$ cat src/rtl/door_sensor_conditioner.sv
// Presence-sensor front end: synchronises the raw sensor line, debounces both
// edges, stretches presence by a hold-open time and flags a stuck-active
// sensor. All outputs are registered and change on the state-transition edge.
module door_sensor_conditioner #(
  parameter int SYNC_STAGES     = 2,
  parameter int DEBOUNCE_CYCLES = 4,
  parameter int HOLD_CYCLES     = 8,
  parameter int STUCK_CYCLES    = 1000
) (
  input  logic clk,
  input  logic rst,
  input  logic raw_sensor,
  output logic sensor_out,
  output logic rise_pulse,
  output logic fall_pulse,
  output logic fault
);

  localparam int CW = $clog2(DEBOUNCE_CYCLES) + 1;
  localparam int HW = $clog2(HOLD_CYCLES) + 1;
  localparam int SW = $clog2(STUCK_CYCLES + 1) + 1;

  localparam logic [CW-1:0] CNT_ONE   = CW'(1);
  localparam logic [CW-1:0] CNT_LAST  = CW'(DEBOUNCE_CYCLES - 1);
  localparam logic [HW-1:0] HCNT_ONE  = HW'(1);
  localparam logic [HW-1:0] HCNT_LAST = HW'(HOLD_CYCLES - 1);
  localparam logic [SW-1:0] SCNT_ONE  = SW'(1);
  localparam logic [SW-1:0] SCNT_MAX  = '1;
  // With STUCK_CYCLES=0 the compare value is unused; keep it non-negative.
  localparam logic [SW-1:0] SCNT_LAST = SW'((STUCK_CYCLES == 0) ? 0 : STUCK_CYCLES - 1);
  localparam bit            STUCK_EN  = (STUCK_CYCLES != 0);
  localparam bit            DEB_ONE   = (DEBOUNCE_CYCLES == 1);

  typedef enum logic [2:0] {IDLE, QUAL_ON, ACTIVE, QUAL_OFF, HOLD, FAULT} state_t;

  logic [SYNC_STAGES-1:0] sync_reg, sync_next;
  logic                   s;
  state_t                 state_reg, state_next;
  logic [CW-1:0]          cnt_reg, cnt_next;
  logic [HW-1:0]          hcnt_reg, hcnt_next;
  logic [SW-1:0]          scnt_reg, scnt_next, scnt_inc;
  logic                   sensor_out_reg, sensor_out_next;
  logic                   rise_pulse_reg, rise_pulse_next;
  logic                   fall_pulse_reg, fall_pulse_next;
  logic                   fault_reg, fault_next;

  // Synchroniser chain wiring: stage 0 takes the raw line, each later stage
  // takes its predecessor.
  for (genvar gi = 0; gi < SYNC_STAGES; gi++) begin : g_sync
    if (gi == 0) begin : g_first
      assign sync_next[gi] = raw_sensor;
    end else begin : g_rest
      assign sync_next[gi] = sync_reg[gi-1];
    end
  end

  assign s        = sync_reg[SYNC_STAGES-1];
  // Stuck counter saturates so a long presence can never wrap back to zero.
  assign scnt_inc = (scnt_reg == SCNT_MAX) ? scnt_reg : scnt_reg + SCNT_ONE;

  // Synchroniser flops, FSM state, counters and registered outputs.
  always_ff @(posedge clk or posedge rst) begin
    if (rst) begin
      sync_reg       <= '0;
      state_reg      <= IDLE;
      cnt_reg        <= '0;
      hcnt_reg       <= '0;
      scnt_reg       <= '0;
      sensor_out_reg <= 1'b0;
      rise_pulse_reg <= 1'b0;
      fall_pulse_reg <= 1'b0;
      fault_reg      <= 1'b0;
    end else begin
      sync_reg       <= sync_next;
      state_reg      <= state_next;
      cnt_reg        <= cnt_next;
      hcnt_reg       <= hcnt_next;
      scnt_reg       <= scnt_next;
      sensor_out_reg <= sensor_out_next;
      rise_pulse_reg <= rise_pulse_next;
      fall_pulse_reg <= fall_pulse_next;
      fault_reg      <= fault_next;
    end
  end

  // Next-state, counter updates and next output values.
  always_comb begin
    state_next      = state_reg;
    cnt_next        = cnt_reg;
    hcnt_next       = hcnt_reg;
    scnt_next       = scnt_reg;
    rise_pulse_next = 1'b0;
    fall_pulse_next = 1'b0;

    case (state_reg)
      IDLE: begin
        if (s) begin
          if (DEB_ONE) begin
            state_next      = ACTIVE;
            scnt_next       = '0;
            rise_pulse_next = 1'b1;
          end else begin
            state_next = QUAL_ON;
            cnt_next   = CNT_ONE;
          end
        end
      end
      QUAL_ON: begin
        if (!s) begin
          state_next = IDLE;
        end else if (cnt_reg == CNT_LAST) begin
          state_next      = ACTIVE;
          scnt_next       = '0;
          rise_pulse_next = 1'b1;
        end else begin
          cnt_next = cnt_reg + CNT_ONE;
        end
      end
      ACTIVE: begin
        scnt_next = scnt_inc;
        // The stuck check wins over a release seen on the same clock.
        if (STUCK_EN && scnt_reg == SCNT_LAST) begin
          state_next      = FAULT;
          cnt_next        = '0;
          fall_pulse_next = 1'b1;
        end else if (!s) begin
          if (DEB_ONE) begin
            state_next = HOLD;
            hcnt_next  = '0;
          end else begin
            state_next = QUAL_OFF;
            cnt_next   = CNT_ONE;
          end
        end
      end
      QUAL_OFF: begin
        scnt_next = scnt_inc;
        if (STUCK_EN && scnt_reg == SCNT_LAST) begin
          state_next      = FAULT;
          cnt_next        = '0;
          fall_pulse_next = 1'b1;
        end else if (s) begin
          state_next = ACTIVE;
          cnt_next   = '0;
        end else if (cnt_reg == CNT_LAST) begin
          state_next = HOLD;
          hcnt_next  = '0;
        end else begin
          cnt_next = cnt_reg + CNT_ONE;
        end
      end
      HOLD: begin
        // Retrigger during hold-open: straight back to ACTIVE, no pulse.
        if (s) begin
          state_next = ACTIVE;
          scnt_next  = '0;
        end else if (hcnt_reg == HCNT_LAST) begin
          state_next      = IDLE;
          fall_pulse_next = 1'b1;
        end else begin
          hcnt_next = hcnt_reg + HCNT_ONE;
        end
      end
      FAULT: begin
        // Needs an unbroken run of released samples to recover.
        if (s) begin
          cnt_next = '0;
        end else if (cnt_reg == CNT_LAST) begin
          state_next = IDLE;
          cnt_next   = '0;
        end else begin
          cnt_next = cnt_reg + CNT_ONE;
        end
      end
      default: begin
        state_next = IDLE;
      end
    endcase

    sensor_out_next = (state_next == ACTIVE) || (state_next == QUAL_OFF) ||
                      (state_next == HOLD);
    fault_next      = (state_next == FAULT);
  end

  assign sensor_out = sensor_out_reg;
  assign rise_pulse = rise_pulse_reg;
  assign fall_pulse = fall_pulse_reg;
  assign fault      = fault_reg;

endmodule

$ cat config.mk
export PLATFORM = asap7
export DESIGN_NAME = door_sensor_conditioner
export DESIGN_NICKNAME = d
export VERILOG_FILES = /design/src/rtl/door_sensor_conditioner.sv
export SDC_FILE = /design/constraint.sdc
export NUM_CORES = 1
export LEC_CHECK = 0
export BUFFER_PORTS_ARGS = -buffer_cell BUFx4_ASAP7_75t_R
export CORE_UTILIZATION = 45
export CORNER = TC
export DETAILED_ROUTE_END_ITERATION = 8
export PLACE_DENSITY_LB_ADDON = 0.2
export SKIP_CTS_REPAIR_TIMING = 1
export SLEW_MARGIN = 20
export SYNTH_ARGS = -nofsm -noshare
export SYNTH_HDL_FRONTEND = slang
export SYNTH_SLANG_ARGS = --single-unit
$ cat constraint.sdc
# times in ps, capacitances in fF
create_clock -name clk -period 346 [get_ports clk]
set_input_delay 34.6 -clock clk [delete_from_list [all_inputs] [get_ports clk]]
set_output_delay 34.6 -clock clk [all_outputs]
set_load 0.5 [all_outputs]
==> results of run 1 <==
layer usage:
metal / GRT usage / share of wire
M2: 0.1383 / 0.38
M3: 0.1287 / 0.54
M4: 0.01341 / 0.070
M5: 0.01450 / 0.012
M6: 0 / 0
M7: 0 / 0
power by group through the flow:
stage	combinational [uW]	clock (uW)	sequential, uW
2_1_floorplan	129	0	101
3_3_place_gp	142	0	101
3_5_place_dp	145	0	102
4_1_cts	145	50.7	99.2
5_1_grt	153	53.3	100
6_report	146	50.3	99.3
tightest hold or removal path, stage by stage:
cell and delay (ps):
BUFx2 15, BUFx4 24, BUFx2 18
worst max path at each step:
stage,from,end,depth (start not counted),slack [ps]
after floorplan,scnt_reg[3],scnt_reg[2],7,46
after global placement,scnt_reg[8],hcnt_reg[1],5,38
after detailed placement,scnt_reg[8],cnt_reg[1],5,36
after CTS,scnt_reg[8],cnt_reg[1],5,29
after global routing,scnt_reg[8],hcnt_reg[1],5,18
final,scnt_reg[8],cnt_reg[1],5,27
per-stage QoR:
step | hold WS (ps) | utilization
3_3_place_gp | 47.31 | 0.5228
4_1_cts | -20.68 | 0.5307
3_5_place_dp | 47.17 | 0.5228
6_report | 13.58 | 0.5334
5_1_grt | 9.940 | 0.5334
2_1_floorplan | 24.22 | -
cells by family after synthesis:
group / after synthesis / synth area share
and+or+nand+nor: 72 / 0.2742
AOI/OAI and AO/OA: 46 / 0.2159
buffers and inverters: 34 / 0.08033
DFF: 27 / 0.4086
xor gates and xnor gates: 3 / 0.01921
other: 1 / 0.001746
synth_stat cells, drive strengths merged:
library cell	number	area, um^2
AO21	7	0.6124
XNOR2	2	0.3208
NOR3	1	0.1604
OR5	4	0.4666
BUF	10	0.9623
AOI221	1	0.2041
AND5	3	0.3499
AOI21	4	0.4666
AO221	3	0.4374
OA21	7	0.7144
AND4	5	0.5103
AO32	6	0.6998
OA222	1	0.1750
AOI211	1	0.1750
NOR2	6	0.6415
AND2	14	1.225
OAI22	2	0.2916
INV	24	1.050
XOR2	1	0.1604
NAND2	10	0.8748
OA211	1	0.1166
DFFASRHQN	27	10.24
TIEHI	1	0.04374
OAI21	13	1.516
OR3	9	0.8019
AND3	8	0.6998
OR4	6	0.6124
OR2	6	0.5249
layout by cell type, fill, tap and decap left out, types with 6 or more instances in the layout:
cell type / n
DFFASRHQNx1: 27
TIEHIx1: 27
INVx1: 24
AND2x2: 14
OAI21x1: 13
NAND2x1: 10
BUFx3: 9
OR3x1: 8
AND3x1: 8
OA21x2: 7
AO21x1: 7
OR4x1: 6
OR2x2: 6
AO32x1: 6
BUFx4: 6
layout make-up:
| class | instances | share of cell area |
|---|---|---|
| multi-input combinational | 121 | 0.4435 |
| sequential | 27 | 0.3558 |
| tap | 54 | 0.05474 |
| timing repair buffer | 17 | 0.05373 |
| tie | 27 | 0.04105 |
| inverter | 24 | 0.03649 |
| clock buffer | 4 | 0.01470 |
==> metrics.txt, run 1 <==
RSZ-0062 raised after global routing=no; Clock power frac=0.170; Detail Route Antenna Nets=0; critical path, cell by cell=OR4x1 -> OR5x1 -> AO32x1 -> AND2x2 -> AO221x1; area grow syn2layout=14.84%; skew final=around 6.5 ps; worst endpoint data arrival time=approximately 370 ps; number of global-route vias before repair=approximately 1600; io pins=7; CP Launch Type=flip-flop; CTS tree=built; GR Overflow Total=0; Critical Path Max Stage Delay=between 80 and 90 ps; pre-CTS setup slack=36.47 ps; Fillers=just under 300; antenna cell count=0; Avg Inst Size Synth=roughly 0.14 um^2; FF-to-FF Start=scnt_reg[8]; total iterations of the first detailed-routing run=2; delay-heaviest family, CP=simple AND/OR/NAND/NOR gates; HPWL after DPL=approximately 320 um; Sw Share=0.4190; VDD IR max=2.101 mV; hold path startpoint=raw_sensor; maxcap violations=0; DR WL M4=~30 um; total die area=roughly 90 um^2; final instance area=28.77 um^2; Post-Layout Cell Count=between 200 and 300; pin count of the biggest net entering global routing=28; crit path time final=318.9 ps; Rows=27; share of layout cells above drive strength 1=0.2545; CTS max path bufs=2; setup_tns=0 ps; wl on M2=164 um; worst rel slew slack=0.2859; Via Count=~1800; Initial Util=0.4644; Final WS setup=~27 ps; Synth Warn #=1; port buffer count=6; critical path required time=397 ps; final hold violation count=0; Buf+Inv Stages, Crit Path=0; Post-route DRC=0; Reg power frac=0.336; DR WL M3=roughly 230 um; post-DR wirelength/cell=between 1.5 and 2 um; CTS Sinks=27; pwr dens=approximately 10000 nW/um^2; clock latency on the worst-skew pair=53 ps; Multi-input gate area=12.76 um^2; Core Footprint=53.93 um^2; post-synthesis sequential area ratio=0.4086; r2r endpoint=cnt_reg[1]; die height=about 9.5 um; Nets=224; final period utilization=0.9216; Yosys cell types=32; hold path depth=3; H-tree levels=1; Clock transition at path regs=approximately 50 ps; first-pass GRT wire length=between 700 and 800 um; Final setup viols=0; Power Total=roughly 300 uW; Yosys reg bits=27; placed cell area=28.20 um^2; Hold Crit Endpoint=sync_reg[0]; RD Place Congestion=roughly 0.53; Int Pwr=roughly 170 uW; Worst Max-Slew Pin Slew=roughly 230 ps; Hold Path Class=input port to flip-flop; Setup CP Type=flip-flop to flip-flop; Slowest cell on crit path=DFFASRHQNx1; Post-Place Cells=~270; Worst Reg-to-Reg Cells=5; leak pwr=a little over 0.02 uW; CTS Buf Count=3; endpoint class of the critical path=flip-flop; Reg2Reg Setup Slack=~27 ps; Max FO, Critical Path=10; Initial DRC Count=45; DRT Wirelength=431 um; run status=finished, final reports clean; Switch Pwr=~120 uW; Cells after Synth=183; DR vias/cell=between 6 and 7; Reg area=10.24 um^2; Synth Cell Area=roughly 25 um^2; Slew Limit Fails=0; Max Clk Rate=3136 MHz; Logic pwr share=0.494; DIE WIDTH=~9.5 um; clock root cell=BUFx2; number of flip-flops in the largest register=11; GRT Total Usage=0.06106
No activity file was read; power rests on OpenSTA's default activity.
==> run 2: changes to the inputs <==
- CORE_UTILIZATION: 45 -> 60
==> run 2 against run 1 <==
Compared with the run above:
- routed wire length increased by 1.6%
- critical path depth did not move
- core utilization grew 18 points
- largest power group unchanged
- highest routed layer unchanged
==> metrics.txt, run 2 (synthesis gave the netlist of run 1 again) <==
final period utilization=0.9157 (-0.005880); total iterations of the first detailed-routing run=3 (+1); Buf+Inv Stages, Crit Path=0 (unchanged); Nets=225 (+0.45%); antenna cell count=0 (unchanged); DR top layer=M5; Hold Path Class=input port to flip-flop; pre-CTS setup slack=33.61 ps (-2.858 ps); worst endpoint data arrival time=365 ps (-5 ps); post-DR wirelength/cell=1.640 um (+4.3%); critical path required time=394 ps (-3 ps); Slew Limit Fails=0 (unchanged); Via Count=1837 (+1.3%); CP Launch Type=flip-flop; Setup CP Type=flip-flop to flip-flop; pwr dens=10290 nW/um^2 (+0.14%); CTS Sinks=27 (unchanged); commonest non-fill, non-tap cells in the layout=DFFASRHQNx1 (27), TIEHIx1 (27), INVx1 (24); crit path time final=316.8 ps (-2.035 ps); area grow syn2layout=14.26%; Post-route DRC=0 (unchanged); Max Clk Rate=3156 MHz (+0.64%); hold slack=18.62 ps (+5.037 ps); Critical Path Max Stage Delay=81 ps (-2 ps); VDD IR max=4.110 mV (+96%); number of global-route vias before repair=1660 (+1.9%); Worst Max-Slew Pin Slew=227.2 ps (-1.371 ps); critical path, cell by cell=OR4x1 -> OR5x1 -> AO32x1 -> AND2x2 -> AO221x1; skew final=6.108 ps (-0.3480 ps); io pins=7 (unchanged); final hold violation count=0 (unchanged); RD Place Congestion=0.5207 (-1.9%); Rows=23 (-15%); clock latency on the worst-skew pair=51 ps (-2 ps); DR WL M4=31 um (+3.3%); worst rel slew slack=0.2901 (+0.004285); setup_tns=0 ps (unchanged); die height=8.461 um (-11%); total die area=71.59 um^2 (-20%); delay-heaviest family, CP=simple AND/OR/NAND/NOR gates; H-tree levels=1 (unchanged); GRT Total Usage=0.08138 (+0.02031); port buffer count=6 (unchanged); Initial DRC Count=57 (+27%); clock root cell=BUFx2; endpoint class of the critical path=flip-flop; RSZ-0062 raised after global routing=no; placed cell area=28.05 um^2 (-0.52%); CTS Buf Count=3 (unchanged); HPWL after DPL=334.5 um (+4.4%); DIE WIDTH=8.461 um (-11%); Initial Util=0.6277 (+0.1632); Final Util=0.7172 (+0.1838); Max FO, Critical Path=10 (unchanged); Fillers=195 (-33%); Detail Route Antenna Nets=0 (unchanged); leak pwr=0.02069 uW (+0.71%); Final setup viols=0 (unchanged); maxcap violations=0 (unchanged); run status=finished, final reports clean; DRT Wirelength=438 um (+1.6%); first-pass GRT wire length=737 um (+3.4%); Slowest cell on crit path=OR5x1; DR vias/cell=6.880 (+4.0%); DR WL M3=249 um (+7.8%); pin count of the biggest net entering global routing=28 (unchanged); Core Footprint=39.91 um^2 (-26%); Clock transition at path regs=45 ps (-5 ps); share of layout cells above drive strength 1=0.2579 (+0.003373); GR Overflow Total=0 (unchanged); Final WS setup=29.17 ps (+2.035 ps); CTS tree=built; number of flip-flops in the largest register=11 (unchanged); wl on M2=146 um (-11%); final instance area=28.62 um^2 (-0.51%); CTS max path bufs=2 (unchanged)
run 2: changes by cell type in the layout (fill, tap and decap cells not counted):
| cell | previous run | this run |
|---|---|---|
| BUFx3 | 9 | 10 |
run 2: report_power, final:
part	switching, uW	leakage [uW]	internal (uW)
Sequential	16.4	0.00409	84.9
Combinational	78.8	0.0161	66.9
Clock	26.4	0.000512	21.1
Total	122	0.0207	173
run 2: through the flow:
stage | cells | power [uW]
floorplan | 209 | 230.0
global placement | 261 | 244.9
detailed placement | 261 | 247.8
CTS | 265 | 294.5
global route | 267 | 304.9
finish | 267 | 294.5
run 2: layout make-up:
cell class                      instances  area [um^2]  area share
Clock buffer                            4       0.4228     0.01477
Timing Repair Buffer                   18        1.633     0.05706
Tap cell                               46        1.341     0.04687
Tie cell                               27        1.181     0.04126
Multi-Input combinational cell        121        12.76      0.4457
Inverter                               24        1.050     0.03668
Sequential cell                        27        10.24      0.3576
run 2: per-layer routing:
layer / up-vias / global-route usage
M2: 1012 / 0.1755
M4: 13 / 0.01321
M3: 116 / 0.1839
M1: 696 / -
M6: 0 / 0
M7: - / 0
M5: 0 / 0.02079
run 2: worst min-delay path, delay by kind of cell:
kind / cells / cell delay, ps
buffers and inverters: 3 / 57
run 2: final timing paths:
path / end / startpoint / slack [ps] / cells after the start
worst max-delay path: cnt_reg[1] / scnt_reg[6] / 29 / 5
worst min-delay path: sync_reg[0] / raw_sensor / 19 / 3
worst max register to register: cnt_reg[1] / scnt_reg[6] / 29 / 5
worst min register to register: sync_reg[1] / sync_reg[0] / 46 / 1
max in group asynchronous: cnt_reg[1] / rst / 263 / 2
min in group asynchronous: hcnt_reg[0] / rst / 42 / 2
